--- config.mk ---
export PLATFORM = ihp-sg13g2
export DESIGN_NAME = r2b_converter
export DESIGN_NICKNAME = d
export VERILOG_FILES = /design/src/rtl/r2b_pkg.sv /design/src/rtl/r2b_band_buffer.sv /design/src/rtl/r2b_converter.sv
export SDC_FILE = /design/constraint.sdc
export NUM_CORES = 1
export LEC_CHECK = 0
export CAP_MARGIN = 20
export CORE_UTILIZATION = 30
export DETAILED_ROUTE_END_ITERATION = 12
export DONT_BUFFER_PORTS = 1
export PLACE_DENSITY = 0.47
export SYNTH_ARGS = -nofsm -noshare
export SYNTH_HDL_FRONTEND = slang
export SYNTH_SLANG_ARGS = --single-unit
--- constraint.sdc ---
create_clock -name clk -period 3.4 [get_ports clk]
set_input_delay 0.68 -clock clk [delete_from_list [all_inputs] [get_ports clk]]
set_output_delay 0.68 -clock clk [all_outputs]
set_load 0.05 [all_outputs]
--- src/rtl/r2b_pkg.sv ---
// Shared types, default sizes and derived-size helpers for the row-to-block converter.
package r2b_pkg;

  localparam int unsigned WIDTH_DEF      = 16;
  localparam int unsigned FRAC_WIDTH_DEF = 8;
  localparam int unsigned ROW_DEF        = 8;
  localparam int unsigned COL_DEF        = 6;
  localparam int unsigned BLOCK_SIZE_DEF = 2;
  localparam int unsigned CHUNK_SIZE_DEF = 4;
  localparam int unsigned NUM_CORES_DEF  = 2;

  typedef enum logic [1:0] {
    IDLE  = 2'd0,
    FILL  = 2'd1,
    DRAIN = 2'd2,
    DONE  = 2'd3
  } r2b_state_e;

  // Rows that make up one band (one row of blocks per core).
  function automatic int unsigned band_rows(input int unsigned block_size,
                                            input int unsigned num_cores);
    return block_size * num_cores;
  endfunction

  // Number of bands in the matrix.
  function automatic int unsigned num_bands(input int unsigned row,
                                            input int unsigned block_size,
                                            input int unsigned num_cores);
    return row / (block_size * num_cores);
  endfunction

  // Block columns, i.e. words emitted per band.
  function automatic int unsigned bcols(input int unsigned col,
                                        input int unsigned block_size);
    return col / block_size;
  endfunction

  // Counter width able to index n entries (at least one bit).
  function automatic int unsigned cnt_width(input int unsigned n);
    return (n > 1) ? $clog2(n) : 1;
  endfunction

endpackage

--- src/rtl/r2b_band_buffer.sv ---
// One band of rows, written a row at a time and read back as a block word per block column.
module r2b_band_buffer
  import r2b_pkg::*;
#(
  parameter int unsigned WIDTH      = WIDTH_DEF,
  parameter int unsigned COL        = COL_DEF,
  parameter int unsigned BLOCK_SIZE = BLOCK_SIZE_DEF,
  parameter int unsigned NUM_CORES  = NUM_CORES_DEF,
  localparam int unsigned BAND_ROWS = band_rows(BLOCK_SIZE, NUM_CORES),
  localparam int unsigned CHUNK     = BLOCK_SIZE * BLOCK_SIZE,
  localparam int unsigned ROW_W     = WIDTH * COL,
  localparam int unsigned OUT_W     = WIDTH * CHUNK * NUM_CORES,
  localparam int unsigned RW        = cnt_width(BAND_ROWS),
  localparam int unsigned BCW       = cnt_width(bcols(COL, BLOCK_SIZE))
) (
  input  logic             clk,
  input  logic             rst_n,
  input  logic             we_i,
  input  logic [RW-1:0]    wr_row_i,
  input  logic [ROW_W-1:0] wr_data_i,
  input  logic [BCW-1:0]   bc_i,
  output logic [OUT_W-1:0] rd_data_c_o
);

  logic [ROW_W-1:0] mem_q    [BAND_ROWS];
  logic [ROW_W-1:0] row_view [BAND_ROWS];

  // Row storage.
  always_ff @(posedge clk or negedge rst_n) begin
    if (!rst_n) begin
      for (int r = 0; r < BAND_ROWS; r++) mem_q[r] <= '0;
    end else if (we_i) begin
      mem_q[wr_row_i] <= wr_data_i;
    end
  end

  // Write-through view so the band's last row is visible in the cycle it is written.
  always_comb begin
    for (int r = 0; r < BAND_ROWS; r++) row_view[r] = mem_q[r];
    if (we_i) row_view[wr_row_i] = wr_data_i;
  end

  // Gather block column bc: core c takes rows c*BLOCK_SIZE.., element (r,k) at r*BLOCK_SIZE+k.
  always_comb begin
    rd_data_c_o = '0;
    for (int c = 0; c < NUM_CORES; c++) begin
      for (int r = 0; r < BLOCK_SIZE; r++) begin
        for (int k = 0; k < BLOCK_SIZE; k++) begin
          rd_data_c_o[(c*CHUNK + r*BLOCK_SIZE + k)*WIDTH +: WIDTH] =
            row_view[c*BLOCK_SIZE + r][(int'(bc_i)*BLOCK_SIZE + k)*WIDTH +: WIDTH];
        end
      end
    end
  end

endmodule

--- src/rtl/r2b_converter.sv ---
// Row-to-block converter: buffers a band of rows, then emits one block word per block column.
// Optional R2B_PINGPONG_EN: two band buffers so the next band fills while the current one drains.
module r2b_converter
  import r2b_pkg::*;
#(
  parameter int unsigned WIDTH      = WIDTH_DEF,
  parameter int unsigned FRAC_WIDTH = FRAC_WIDTH_DEF,
  parameter int unsigned ROW        = ROW_DEF,
  parameter int unsigned COL        = COL_DEF,
  parameter int unsigned BLOCK_SIZE = BLOCK_SIZE_DEF,
  parameter int unsigned CHUNK_SIZE = CHUNK_SIZE_DEF,
  parameter int unsigned NUM_CORES  = NUM_CORES_DEF
) (
  input  logic                                 clk,
  input  logic                                 rst_n,
  input  logic                                 start,
  input  logic                                 in_valid,
  output logic                                 in_ready,
  input  logic [WIDTH*COL-1:0]                 in_data,
  output logic                                 out_valid,
  input  logic                                 out_ready,
  output logic [WIDTH*CHUNK_SIZE*NUM_CORES-1:0] out_data,
  output logic                                 done
);

  localparam int unsigned BAND_ROWS = band_rows(BLOCK_SIZE, NUM_CORES);
  localparam int unsigned NUM_BANDS = num_bands(ROW, BLOCK_SIZE, NUM_CORES);
  localparam int unsigned BCOLS     = bcols(COL, BLOCK_SIZE);
  localparam int unsigned OUT_W     = WIDTH * CHUNK_SIZE * NUM_CORES;
  localparam int unsigned RW        = cnt_width(BAND_ROWS);
  localparam int unsigned BCW       = cnt_width(BCOLS);
  localparam int unsigned BKW       = cnt_width(NUM_BANDS);
  localparam int unsigned BNW       = cnt_width(NUM_BANDS + 1);

`ifdef R2B_PINGPONG_EN
  localparam int unsigned NBUF = 2;
  localparam bit          PP   = 1'b1;
`else
  localparam int unsigned NBUF = 1;
  localparam bit          PP   = 1'b0;
`endif

  // Elaboration-time sanity of the geometry.
  if (CHUNK_SIZE != BLOCK_SIZE * BLOCK_SIZE) begin : g_bad_chunk
    $error("r2b_converter: CHUNK_SIZE must equal BLOCK_SIZE squared");
  end
  if ((ROW % BAND_ROWS) != 0 || (COL % BLOCK_SIZE) != 0) begin : g_bad_dims
    $error("r2b_converter: ROW/COL not multiples of the band/block size");
  end
  if (FRAC_WIDTH > WIDTH) begin : g_bad_frac
    $error("r2b_converter: FRAC_WIDTH exceeds WIDTH");
  end

  r2b_state_e       state_q, state_d;
  logic [RW-1:0]    row_cnt_q, row_cnt_d;
  logic [BNW-1:0]   bands_in_q, bands_in_d;
  logic [BKW-1:0]   band_cnt_q, band_cnt_d;
  logic [BCW-1:0]   bc_cnt_q, bc_cnt_d;
  logic [1:0]       full_q, full_d;
  logic             wr_sel_q, wr_sel_d;
  logic             rd_sel_q, rd_sel_d;
  logic             in_ready_q, in_ready_d;
  logic             out_valid_q, out_valid_d;
  logic [OUT_W-1:0] out_data_q, out_data_d;
  logic             done_q, done_d;
  logic             fill_side;

  logic             wr_en;
  logic [BCW-1:0]   bc_nxt;
  logic [OUT_W-1:0] gather_c [NBUF];
  logic [OUT_W-1:0] rd_gather_c;

  assign wr_en = in_valid && in_ready_q;

  // Block column of the next word to load: successor while draining, else column 0.
  assign bc_nxt = (state_q == DRAIN && bc_cnt_q != BCW'(BCOLS - 1)) ? bc_cnt_q + BCW'(1) : '0;

  for (genvar b = 0; b < NBUF; b++) begin : g_buf
    r2b_band_buffer #(
      .WIDTH      (WIDTH),
      .COL        (COL),
      .BLOCK_SIZE (BLOCK_SIZE),
      .NUM_CORES  (NUM_CORES)
    ) u_buf (
      .clk         (clk),
      .rst_n       (rst_n),
      .we_i        (wr_en && (wr_sel_q == 1'(b))),
      .wr_row_i    (row_cnt_q),
      .wr_data_i   (in_data),
      .bc_i        (bc_nxt),
      .rd_data_c_o (gather_c[b])
    );
  end

`ifdef R2B_PINGPONG_EN
  assign rd_gather_c = rd_sel_q ? gather_c[1] : gather_c[0];
`else
  assign rd_gather_c = gather_c[0];
`endif

  // State and output registers.
  always_ff @(posedge clk or negedge rst_n) begin
    if (!rst_n) begin
      state_q     <= IDLE;
      row_cnt_q   <= '0;
      bands_in_q  <= '0;
      band_cnt_q  <= '0;
      bc_cnt_q    <= '0;
      full_q      <= '0;
      wr_sel_q    <= 1'b0;
      rd_sel_q    <= 1'b0;
      in_ready_q  <= 1'b0;
      out_valid_q <= 1'b0;
      out_data_q  <= '0;
      done_q      <= 1'b0;
    end else begin
      state_q     <= state_d;
      row_cnt_q   <= row_cnt_d;
      bands_in_q  <= bands_in_d;
      band_cnt_q  <= band_cnt_d;
      bc_cnt_q    <= bc_cnt_d;
      full_q      <= full_d;
      wr_sel_q    <= wr_sel_d;
      rd_sel_q    <= rd_sel_d;
      in_ready_q  <= in_ready_d;
      out_valid_q <= out_valid_d;
      out_data_q  <= out_data_d;
      done_q      <= done_d;
    end
  end

  // Fill bookkeeping, drain sequencing and next-cycle outputs.
  always_comb begin
    state_d     = state_q;
    row_cnt_d   = row_cnt_q;
    bands_in_d  = bands_in_q;
    band_cnt_d  = band_cnt_q;
    bc_cnt_d    = bc_cnt_q;
    full_d      = full_q;
    wr_sel_d    = wr_sel_q;
    rd_sel_d    = rd_sel_q;
    out_valid_d = out_valid_q;
    out_data_d  = out_data_q;
    done_d      = 1'b0;
    in_ready_d  = 1'b0;
    fill_side   = 1'b0;

    if (wr_en) begin
      if (row_cnt_q == RW'(BAND_ROWS - 1)) begin
        row_cnt_d        = '0;
        full_d[wr_sel_q] = 1'b1;
        bands_in_d       = bands_in_q + BNW'(1);
        if (PP) wr_sel_d = ~wr_sel_q;
      end else begin
        row_cnt_d = row_cnt_q + RW'(1);
      end
    end

    case (state_q)
      IDLE: begin
        if (start) begin
          state_d    = FILL;
          row_cnt_d  = '0;
          bands_in_d = '0;
          band_cnt_d = '0;
          bc_cnt_d   = '0;
          full_d     = '0;
          wr_sel_d   = 1'b0;
          rd_sel_d   = 1'b0;
        end
      end
      FILL: begin
        if (full_d[rd_sel_q]) begin
          state_d     = DRAIN;
          bc_cnt_d    = '0;
          out_valid_d = 1'b1;
          out_data_d  = rd_gather_c;
        end
      end
      DRAIN: begin
        if (out_valid_q && out_ready) begin
          if (bc_cnt_q == BCW'(BCOLS - 1)) begin
            out_valid_d      = 1'b0;
            bc_cnt_d         = '0;
            full_d[rd_sel_q] = 1'b0;
            if (PP) rd_sel_d = ~rd_sel_q;
            if (band_cnt_q == BKW'(NUM_BANDS - 1)) begin
              state_d = DONE;
              done_d  = 1'b1;
            end else begin
              band_cnt_d = band_cnt_q + BKW'(1);
              state_d    = FILL;
            end
          end else begin
            bc_cnt_d   = bc_cnt_q + BCW'(1);
            out_data_d = rd_gather_c;
          end
        end
      end
      DONE: begin
        state_d = IDLE;
      end
      default: begin
        state_d = IDLE;
      end
    endcase

    fill_side  = (state_d == FILL) || (PP && (state_d == DRAIN));
    in_ready_d = fill_side && !full_d[wr_sel_d] && (bands_in_d < BNW'(NUM_BANDS));
  end

  assign in_ready  = in_ready_q;
  assign out_valid = out_valid_q;
  assign out_data  = out_data_q;
  assign done      = done_q;

endmodule

# After elaboration in Yosys (flattened, before gate mapping)
# Index checks and enable logic that the tools add are counted.
dict set report op_classes {
  add_sub_neg 5
  order_cmp 6
  n_eq_ne 12
  n_shift 8
  mux 53
  bitwise 3
  n_reduce_logical 17
}
# operator n
set ops {}
lappend ops {{$bwmux 384} 1}
lappend ops {{$mux 128} 3}
lappend ops {{$mux 384} 1}
lappend ops {{$shiftx 96x33->16} 4}
lappend ops {{$shiftx 96x8->16} 4}
lappend ops {{$pmux 128 s2} 1}
lappend ops {{$demux 96 s2} 1}
lappend ops {{$mux 96} 1}
lappend ops {{$mux 2} 21}
lappend ops {{$mux 1} 18}
lappend ops {{$reduce_and 4->1} 4}
lappend ops {{$eq 2x2->1 const B} 4}
lappend ops {{$logic_and 1x1->1} 8}
lappend ops {{$ne 2x2->1 const B} 4}
lappend ops {{$pmux 2 s4} 1}
lappend ops {{$add 2x1->2 const B} 3}
lappend ops {{$pmux 2 s3} 1}
lappend ops {{$add 3x1->4 const B} 1}
lappend ops {{$eq 2x1->1 const B} 2}
lappend ops {{$lt 1x2->1 const B} 2}
lappend ops {{$ne 2x1->1 const B} 2}
lappend ops {{$pmux 1 s2} 2}
lappend ops {{$pmux 2 s2} 1}
lappend ops {{$reduce_bool 2->1} 2}
lappend ops {{12 further kinds} 12}
dict set report totals {
  register_bits 527
  input_bits 101
  out_inout_bits 131
}

# Longest topological paths before layout
# Gate-level depths: netlist of the first run.
dict set report depth {
  word_depth 15
  ltp_mapped 10
}

# Cells and area by module
# Synthesis of the first run repeated with hierarchy kept, for this count alone.
dict set report hier_totals {
  cells_unflattened 1964
  area_unflattened_um2 46869.5
}
# mod instances cells_per_inst area_each_um2
set modules_own_cells {}
lappend modules_own_cells {r2b_band_buffer 1 1621 36592.8}
lappend modules_own_cells {r2b_converter 1 343 10276.7}

# Worst setup path before layout of the first run
# Ideal clock, no wire load.
dict set report synth_path {
  path_type {input-to-reg}
  from {input port in_valid}
  to {register out_data_q[0] (netlist: out_data[0])}
  setup_time_ns 0.128
  arrival_time_ns 1.450
  t_required_ns 3.272
  slack_ns 1.822
  cell_stages 8
  n_path_buf 3
  cell_sequence {nand3b_1 > nor3_2 > buf_8 > nor2b_2 > buf_8 > buf_8 > a22oi_1 > a22oi_1}
}
dict set report synth_via {
  elab_chain_len 7
  word_cells_on_any_way 11
  classes_between {eq/ne (1); shift (1); mux (6); reduce/logical (3)}
}
# element line
set synth_rtl {}
lappend synth_rtl {{from (decl)} r2b_converter.sv:17} ;# input logic in_valid,
lappend synth_rtl {{$logic_and 1x1->1 *} r2b_converter.sv:73} ;# assign wr_en = in_valid && in_ready_q;
lappend synth_rtl {{$logic_and 1x1->1} r2b_converter.sv:87} ;# .we_i (wr_en && (wr_sel_q == 1'(b))),
lappend synth_rtl {{$mux 384} --}
lappend synth_rtl {{$shiftx 96x8->16} r2b_band_buffer.sv:50} ;# row_view[c*BLOCK_SIZE + r][(int'(bc_i)*BLOCK_SIZE + k)*WIDTH +: WIDTH];
lappend synth_rtl {{$mux 128} r2b_converter.sv:182} ;# if (bc_cnt_q == BCW'(BCOLS - 1)) begin
lappend synth_rtl {{$mux 128} r2b_converter.sv:181} ;# if (out_valid_q && out_ready) begin
lappend synth_rtl {{$pmux 128 s2} r2b_converter.sv:159} ;# case (state_q)
lappend synth_rtl {{to (signal assigned)} r2b_converter.sv:127} ;# out_data_q <= out_data_d;
lappend synth_rtl {{to (decl)} r2b_converter.sv:64} ;# logic [OUT_W-1:0] out_data_q, out_data_d;
# Every way passes the cells marked *; elsewhere a longest branch is shown, timed or not. The select of a mux whose other input is x is not followed.
# A chain may end at the register's enable or synchronous reset.

# Worst setup path in the final report of the first run
dict set report layout_path {
  from {register in_ready_q (netlist: in_ready)}
  to {register out_data_q[0] (netlist: out_data[0])}
}
dict set report layout_via {
  elab_chain_len 7
  word_cells_on_any_way 11
  classes_between {eq/ne (1); shift (1); mux (6); reduce/logical (3)}
}
# element line
set layout_rtl {}
lappend layout_rtl {{from (decl)} r2b_converter.sv:62} ;# logic in_ready_q, in_ready_d;
lappend layout_rtl {{from (signal assigned)} r2b_converter.sv:125} ;# in_ready_q <= in_ready_d;
lappend layout_rtl {{$logic_and 1x1->1 *} r2b_converter.sv:73}
lappend layout_rtl {{$logic_and 1x1->1} r2b_converter.sv:87}
lappend layout_rtl {{$mux 384} --}
lappend layout_rtl {{$shiftx 96x8->16} r2b_band_buffer.sv:50}
lappend layout_rtl {{$mux 128} r2b_converter.sv:182}
lappend layout_rtl {{$mux 128} r2b_converter.sv:181}
lappend layout_rtl {{$pmux 128 s2} r2b_converter.sv:159}
# Marked as above.

==> summary.txt, run 1 <==
status: finished with violations
failing checks: fanout limit
syn avg cell area: 23.6 um^2
WL per Instance: 48.1 um
n_taps: 0
I/O pins: 232
total die area: 175000 um^2
via count of the first global-routing pass: 16621
clk_skew: 0.0185 ns
# DRC: 0
n_diodes: 0
H-tree depth: 4
via count of the routed design: 14860
WP data required: 3.60 ns
synthesized flop and latch total: 527
clk root buf: buf_16
ANT nets after route: 0
Worst slew margin: 0.656
Fillers: 9125
Fmax: 0.428 GHz
Metal4 wire len: 647 um
Syn Nets: 1970
hold buffers post-CTS: 0
Multi-input gate area: 14600 um^2
PortBufs: 0
Die Span Y: 419 um
Startpoint Class: register
row cnt: 101
gpl congestion: 0.485
peak supply drop: 5.88 mV
final wirelength: 98200 um
GRT Total Usage: 0.0722
CP Capture Type: register
number of max-cap violations: 0
Initial DRT Pass Iterations: 4
setup TNS: 0 ns
clock sink total: 527
Reg area: 25800 um^2
first-pass GRT wire length: 142000 um
post-CTS setup buffers: 0
core area: 146000 um^2
max-fanout violation count: 1
Slew Viols, Final: 0
Initial DRC Count: 645
period utilization: 0.687
Metal2 Wirelength: 50800 um
worst slew pin tran: 0.862 ns
Pwr per Cell Area: 541 nW/um^2
post-layout min period: 2.33 ns
sequential share of the synthesized area: 0.585
layout net count: 2129
grt total ovfl: 0
Core Util, Final: 0.326
Metal3 routed WL: 46700 um
Starting Density: 0.302
RSZ-0062 raised after global routing: no
share of layout cells above drive strength 1: 0.0730
area growth from synthesis to layout: 7.93%
initial antenna violation count: 0
crit path max fanout: 7
clock transition at the registers of the reported paths: 0.02 ns
Num CTS Buffers: 83
CP Class: reg2reg
Synth Flop Type: dfrbpq_1
cells after synthesis: 1869
clock latency on the worst-skew pair: 0.35 ns
Cell Area, Synth: 44200 um^2
Critical Path AT: 2.54 ns
Leakage: 6510 nW
worst min-delay path class: reg2reg
post-DP HPWL: 74400 um
Via-to-Cell Ratio: 7.28
PostCTS Resize Cnt: 0
Unique masters post-synth: 32
final hold vios: 0
CTS tree: built
DIE WIDTH: 419 um
final setup fails: 0
yosys warns: 1
Clock Path Buffers: 3
largest net degree at the start of global routing: 17
through the flow:
step / std cells / hold slack [ns] / total power, W / instance area, um^2 / setup slack (ns)
after floorplan: 1869 / 0.267 / 0.0185 / 44200 / 1.82
after CTS: 2041 / 0.288 / 0.0259 / 47700 / 0.878
final: 2041 / 0.293 / 0.0258 / 47700 / 1.07
after global placement: 1943 / 0.285 / 0.0197 / 43200 / 0.812
after global routing: 2041 / 0.297 / 0.0268 / 47700 / 0.765
after detailed placement: 1943 / 0.290 / 0.0198 / 43200 / 0.705
layout make-up:
type,instances,share of cell area
clock buffer,97,0.0923
sequential,527,0.542
timing repair buffer,286,0.0448
inverter,134,0.0153
clock inverter,1,0.000114
multi-input combinational,996,0.306
synth_stat cells, drive strengths merged (2+ instances only):
master | count | area share
nor4 | 2 | 0.00074
dfrbpq | 527 | 0.58
nand2 | 8 | 0.0014
buf | 212 | 0.069
inv | 134 | 0.017
and2 | 2 | 0.00041
nor2b | 7 | 0.0016
mux2 | 546 | 0.23
nand2b | 5 | 0.0013
a22oi | 256 | 0.063
nand3b | 2 | 0.00058
xor2 | 2 | 0.00066
a21oi | 136 | 0.028
nand3 | 4 | 0.00082
o21ai | 6 | 0.0012
nor2 | 11 | 0.0019
nor3 | 6 | 0.0019
placed cells by master (no fill, tap or decap), types with 2 or more instances in the layout:
| master | netlist | routed |
|---|---|---|
| a21oi_1 | 134 | 134 |
| a21oi_2 | 2 | 2 |
| a22oi_1 | 256 | 256 |
| and2_1 | 2 | 2 |
| buf_1 | 65 | 269 |
| buf_16 | 13 | 97 |
| buf_2 | 52 | 15 |
| buf_8 | 35 | 2 |
| dfrbpq_1 | 527 | 527 |
| inv_1 | 134 | 135 |
| mux2_1 | 525 | 525 |
| mux2_2 | 21 | 21 |
| nand2_1 | 7 | 7 |
| nand2b_1 | 3 | 3 |
| nand2b_2 | 2 | 2 |
| nand3_1 | 4 | 4 |
| nand3b_1 | 2 | 2 |
| nor2_1 | 10 | 10 |
| nor2b_1 | 5 | 5 |
| nor2b_2 | 2 | 2 |
| nor3_1 | 2 | 2 |
| nor3_2 | 4 | 4 |
| o21ai_1 | 6 | 6 |
| xor2_1 | 2 | 2 |
power breakdown:
part	switching (W)	internal, W	total (W)
Combinational	0.00226	0.00264	0.00489
Sequential	0.00219	0.0125	0.0147
Clock	0.00201	0.00414	0.00615
path summary, 6_finish.rpt:
check | startpoint | cells past startpoint | to | slack (ns)
max in group asynchronous | rst_n | 5 | g_buf[0].u_buf.mem_q[96]$_DFF_PN0_ | 1.91
min in group asynchronous | rst_n | 2 | out_data[64]$_DFFE_PN0P_ | 0.71
worst min register to register | band_cnt_q$_DFFE_PN0P_ | 1 | done$_DFF_PN0_ | 0.29
worst max-delay path | in_ready$_DFF_PN0_ | 7 | out_data[0]$_DFFE_PN0P_ | 1.07
worst min-delay path | band_cnt_q$_DFFE_PN0P_ | 1 | done$_DFF_PN0_ | 0.29
worst max register to register | in_ready$_DFF_PN0_ | 7 | out_data[0]$_DFFE_PN0P_ | 1.07
sequential cells by signal, summed over array words and instances, names as in the netlist:
signal	count
band_cnt_q	1
bands_in_q	2
bc_cnt_q	2
done	1
full_q	2
g_buf.u_buf.mem_q	384
in_ready	1
out_data	128
out_valid	1
row_cnt_q	2
state_q	2
wr_sel_q	1
logic make-up after synthesis:
logic type | after synthesis | synth area share
mux | 546 | 0.225
buf+inv | 346 | 0.0854
flops | 527 | 0.585
simple gates | 49 | 0.0111
compound gates | 398 | 0.0923
xor+xnor | 3 | 0.000986
per-layer routing:
layer,GRT usage,vias to the layer above,part of all wire
Metal5,0,-,0
Metal4,0,0,0.0066
Metal3,0.125,101,0.48
Metal2,0.168,7325,0.52
Metal1,-,7434,-
worst max-delay path, cell delays in order (launching register included):
cell	delay [ns]
dfrbpq_1	0.38
nand3b_1	0.25
nor3_2	0.35
nor2b_2	0.35
buf_1	0.35
buf_1	0.23
a22oi_1	0.17
a22oi_1	0.11
No activity file was read; power rests on OpenSTA's default activity.
==> inputs of run 2 (changes only) <==
- PLACE_DENSITY: 0.47 -> 0.49
- clock period: 3.4 -> 1.9 ns (I/O delays scaled with it)
==> summary.txt, run 2 (synthesized netlist as in run 1, its figures left out) <==
Initial DRT Pass Iterations: 4
n_diodes: 0
share of layout cells above drive strength 1: 0.107
Hold WS: 0.163 ns
clock sink total: 527
DIE WIDTH: 419 um
Top reg by flops: g_buf.u_buf.mem_q
largest net degree at the start of global routing: 528
Critical Path AT: 1.83 ns
grt total ovfl: 0
Logic pwr share: 0.192
Clock Power Share: 0.238
Slew Viols, Final: 0
final hold vios: 0
period utilization: 0.856
GR Metal3 Demand/Resource: 0.117
number of max-cap violations: 0
core area: 146000 um^2
Clock Path Buffers: 3
Internal Power: 0.0347 W
CP Capture Type: register
I/O pins: 232
post-DP HPWL: 68000 um
crit path max fanout: 8
clock transition at the registers of the reported paths: 0.03 ns
row cnt: 101
# DRC: 0
max-fanout violation count: 3
worst slew pin tran: 0.568 ns
via count of the routed design: 14679
CP peak stage delay: 0.21 ns
Num CTS Buffers: 83
Via-to-Cell Ratio: 7.37
Starting Density: 0.302
layout net count: 2081
setup TNS: 0 ns
max reg flops: 384
Core Util, Final: 0.326
CTS tree: built
Pwr per Cell Area: 967 nW/um^2
sequential power share: 0.570
clk root buf: buf_16
final setup fails: 0
Metal4 wire len: 780 um
Die Span Y: 419 um
first-pass GRT wire length: 136000 um
initial antenna violation count: 2
post-CTS setup buffers: 0
clk_skew: 0.0187 ns
PortBufs: 0
WP data required: 2.10 ns
final wirelength: 95400 um
CP most frequent cell: a22oi_1
Metal2 Wirelength: 50300 um
gpl congestion: 0.491
failing checks: fanout limit
switching part of the total: 0.247
area growth from synthesis to layout: 8.11%
Slowest-stage cell, CP: dfrbpq_1
sw power: 0.0114 W
Worst slew margin: 0.773
status: finished with violations
H-tree depth: 4
Metal4 usage: 0.000380
Metal3 routed WL: 44200 um
post-layout min period: 1.63 ns
peak supply drop: 8.04 mV
via count of the first global-routing pass: 16072
Fmax: 0.615 GHz
GRT Total Usage: 0.0692
Initial DRC Count: 761
crit-path cells: nand2b_2 -> nand3b_1 -> buf_8 -> buf_2 -> buf_1 -> mux2_2 -> a22oi_1 -> a22oi_1
WL per Instance: 47.8 um
commonest non-fill, non-tap cell in the layout: dfrbpq_1
commonest non-fill, non-tap cells in the layout: dfrbpq_1, mux2_1, a22oi_1, buf_1, inv_1
n_taps: 0
clock latency on the worst-skew pair: 0.34 ns
ANT nets after route: 0
worst min-delay path class: in2reg
RSZ-0062 raised after global routing: no
CP Class: reg2reg
Startpoint Class: register
Leakage: 6540 nW
GR Util Metal2: 0.164
total die area: 175000 um^2
GRT busiest layer: Metal2
[run 2: cell count changes in the layout (fill, tap and decap cells not counted), sizes merged]
cell | previous run | this run
buf | 383 | 335
[run 2: power by group through the flow]
stage / Sequential [W] / Clock [W] / Combinational [W]
floorplan: 0.0256 / 0 / 0.00751
global placement: 0.0265 / 0 / 0.00880
detailed placement: 0.0266 / 0 / 0.00887
CTS: 0.0265 / 0.0111 / 0.00891
global route: 0.0268 / 0.0115 / 0.00980
finish: 0.0263 / 0.0110 / 0.00886
[run 2: worst paths after layout]
path                                   startpoint                                  end  slack [ns]  cells past startpoint
min                                   in_data[20]  g_buf[0].u_buf.mem_q[308]$_DFF_PN0_        0.16                      1
min reg2reg                band_cnt_q$_DFFE_PN0P_                       done$_DFF_PN0_        0.30                      1
max in group asynchronous                   rst_n  g_buf[0].u_buf.mem_q[257]$_DFF_PN0_        1.00                      1
max reg2reg                  state_q[0]$_DFF_PN0_             out_data[82]$_DFFE_PN0P_        0.27                      8
max                          state_q[0]$_DFF_PN0_             out_data[82]$_DFFE_PN0P_        0.27                      8
min in group asynchronous                   rst_n            out_data[119]$_DFFE_PN0P_        0.21                      0
[run 2: metal layers]
layer   share of wire  vias up
Metal1              -     7316
Metal2           0.53     7232
Metal3           0.46      131
Metal4         0.0082        0
Metal5              0        -
[run 2: critical path, delay by kind of cell, from the launching register on]
family	cells	cell delay, ns
simple gates	2	0.40
compound gates	2	0.25
buf+inv	3	0.44
mux	1	0.19
flops	1	0.21
[run 2: per-stage QoR]
step / cell area [um^2] / worst slack [ns] / instances / power, W
finish: 47700 / 0.274 / 1993 / 0.0462
global route: 47700 / 0.174 / 1993 / 0.0481
CTS: 47700 / 0.213 / 1991 / 0.0465
detailed placement: 43300 / -0.242 / 1893 / 0.0355
global placement: 43300 / -0.221 / 1893 / 0.0353
floorplan: 44200 / 0.602 / 1869 / 0.0332
[run 2: final cells by class]
type                            count  area, um^2
Multi-Input combinational cell    996       14600
Inverter                          134         729
Clock inverter                      1        5.44
Sequential cell                   527       25800
Clock buffer                       97        4400
Timing Repair Buffer              238        2220
Fill cell                        9025       98500
[run 2: what timing repair did]
item | 4_1_cts | 5_1_grt
hold buffers | 0 | 0
endpoints found under the setup margin | 0 | 200
resized for setup | 0 | 1
==> inputs of run 3 (changes only) <==
- CTS_CLUSTER_SIZE: not set -> 8
- REMOVE_ABC_BUFFERS: not set -> 1
==> summary.txt, run 3 (synthesized netlist as in run 1, its figures left out) <==
Clock Power Share: 0.237
commonest non-fill, non-tap cells in the layout: dfrbpq_1, mux2_1, a22oi_1, buf_1, inv_1
CTS tree: built
failing checks: fanout limit
Logic pwr share: 0.194
via count of the routed design: 14709
period utilization: 0.891
total die area: 175000 um^2
grt total ovfl: 0
CP Class: reg2reg
Initial DRT Pass Iterations: 5
core area: 146000 um^2
initial antenna violation count: 0
share of layout cells above drive strength 1: 0.122
# DRC: 0
max-fanout violation count: 3
Internal Power: 0.0349 W
clock latency on the worst-skew pair: 0.34 ns
Leakage: 6510 nW
clock transition at the registers of the reported paths: 0.03 ns
sequential power share: 0.569
commonest non-fill, non-tap cell in the layout: dfrbpq_1
post-DP HPWL: 69500 um
Fmax: 0.590 GHz
crit path max fanout: 8
n_taps: 0
DIE WIDTH: 419 um
row cnt: 101
placed instance area: 43500 um^2
Startpoint Class: register
final hold vios: 0
peak supply drop: 6.73 mV
number of max-cap violations: 0
I/O pins: 232
Fillers: 9049
clock sink total: 527
Num CTS Buffers: 83
Worst slew margin: 0.624
largest net degree at the start of global routing: 528
worst slew pin tran: 0.942 ns
Via-to-Cell Ratio: 7.35
WL per Instance: 48.4 um
placed cells: 1899
Final Instance Area: 48000 um^2
Top reg by flops: g_buf.u_buf.mem_q
post-layout min period: 1.69 ns
status: finished with violations
non-filler cells, final: 2002
n_diodes: 0
WP data required: 2.10 ns
PortBufs: 0
clk_skew: 0.00626 ns
Clock Path Buffers: 3
layout net count: 2090
Starting Density: 0.302
Slew Viols, Final: 0
Reg2Reg Depth: 9
worst min-delay path class: in2async
final setup fails: 0
Pwr per Cell Area: 966 nW/um^2
H-tree depth: 4
CP Capture Type: register
Core Util, Final: 0.329
Die Span Y: 419 um
Initial DRC Count: 613
GRT Total Usage: 0.0706
sw power: 0.0115 W
clk root buf: buf_16
final wirelength: 96900 um
Critical Path AT: 1.89 ns
Hold WS: 0.147 ns
first-pass GRT wire length: 139000 um
area growth from synthesis to layout: 8.81%
RSZ-0062 raised after global routing: no
switching part of the total: 0.248
Total Power: 0.0464 W
via count of the first global-routing pass: 16309
ANT nets after route: 0
max reg flops: 384
Reg2Reg Setup Slack: 0.21 ns
gpl congestion: 0.497
==> run 3: changes by cell type in the layout (fill, tap and decap cells not counted), sizes merged <==
cell	previous run	this run
buf	335	344
==> run 3: final cells by class <==
cell class	count	area (um^2)	area share
multi-input cells	996	14600	0.303
clock buffers	97	4400	0.0916
flip-flops and latches	527	25800	0.537
repair buffers	247	2520	0.0525
inverters	134	729	0.0152
clock inverters	1	5.44	0.000113
==> run 3: what timing repair did <==
action / 4_1_cts / 5_1_grt
setup buffers: 0 / 3
hold buffers: 0 / 0
gates resized for setup: 0 / 2
setup endpoints to repair: 0 / 387
==> run 3: power by group through the flow <==
stage          Sequential [W]  Combinational [W]  Clock, W
2_1_floorplan          0.0257            0.00800         0
3_3_place_gp           0.0266            0.00879         0
3_5_place_dp           0.0267            0.00888         0
4_1_cts                0.0266            0.00893    0.0111
5_1_grt                0.0269            0.00991    0.0116
6_report               0.0264            0.00898    0.0110
==> run 3: path summary, 6_finish.rpt <==
kind                                         from                             endpoint
max                          state_q[0]$_DFF_PN0_             out_data[81]$_DFFE_PN0P_
min                                         rst_n                       done$_DFF_PN0_
max reg2reg                  state_q[0]$_DFF_PN0_             out_data[81]$_DFFE_PN0P_
min reg2reg                band_cnt_q$_DFFE_PN0P_                       done$_DFF_PN0_
max in group asynchronous                   rst_n  g_buf[0].u_buf.mem_q[133]$_DFF_PN0_
min in group clk                       in_data[4]  g_buf[0].u_buf.mem_q[100]$_DFF_PN0_
==> run 3: worst max-delay path, cell delays in order, from the launching register on <==
cell      delay, ns
dfrbpq_1       0.22
nand2b_2       0.18
nor3_2         0.16
buf_4          0.16
buf_2          0.17
buf_2          0.17
buf_2          0.13
buf_1          0.18
a21oi_1        0.11
a22oi_1        0.08
==> run 3: metal layers <==
layer	global-route usage	wire [um]	vias up
Metal2	0.156	48000	7261
Metal5	0	0	-
Metal1	-	-	7339
Metal4	0.000166	717	0
Metal3	0.128	48200	109
==> run 3: through the flow <==
| step | TNS, ns | worst slack [ns] |
|---|---|---|
| detailed placement | -31.82 | -0.256 |
| global route | 0 | 0.0161 |
| CTS | 0 | 0.0135 |
| global placement | -11.09 | -0.143 |
| finish | 0 | 0.206 |
| floorplan | -777.81 | -3.27 |
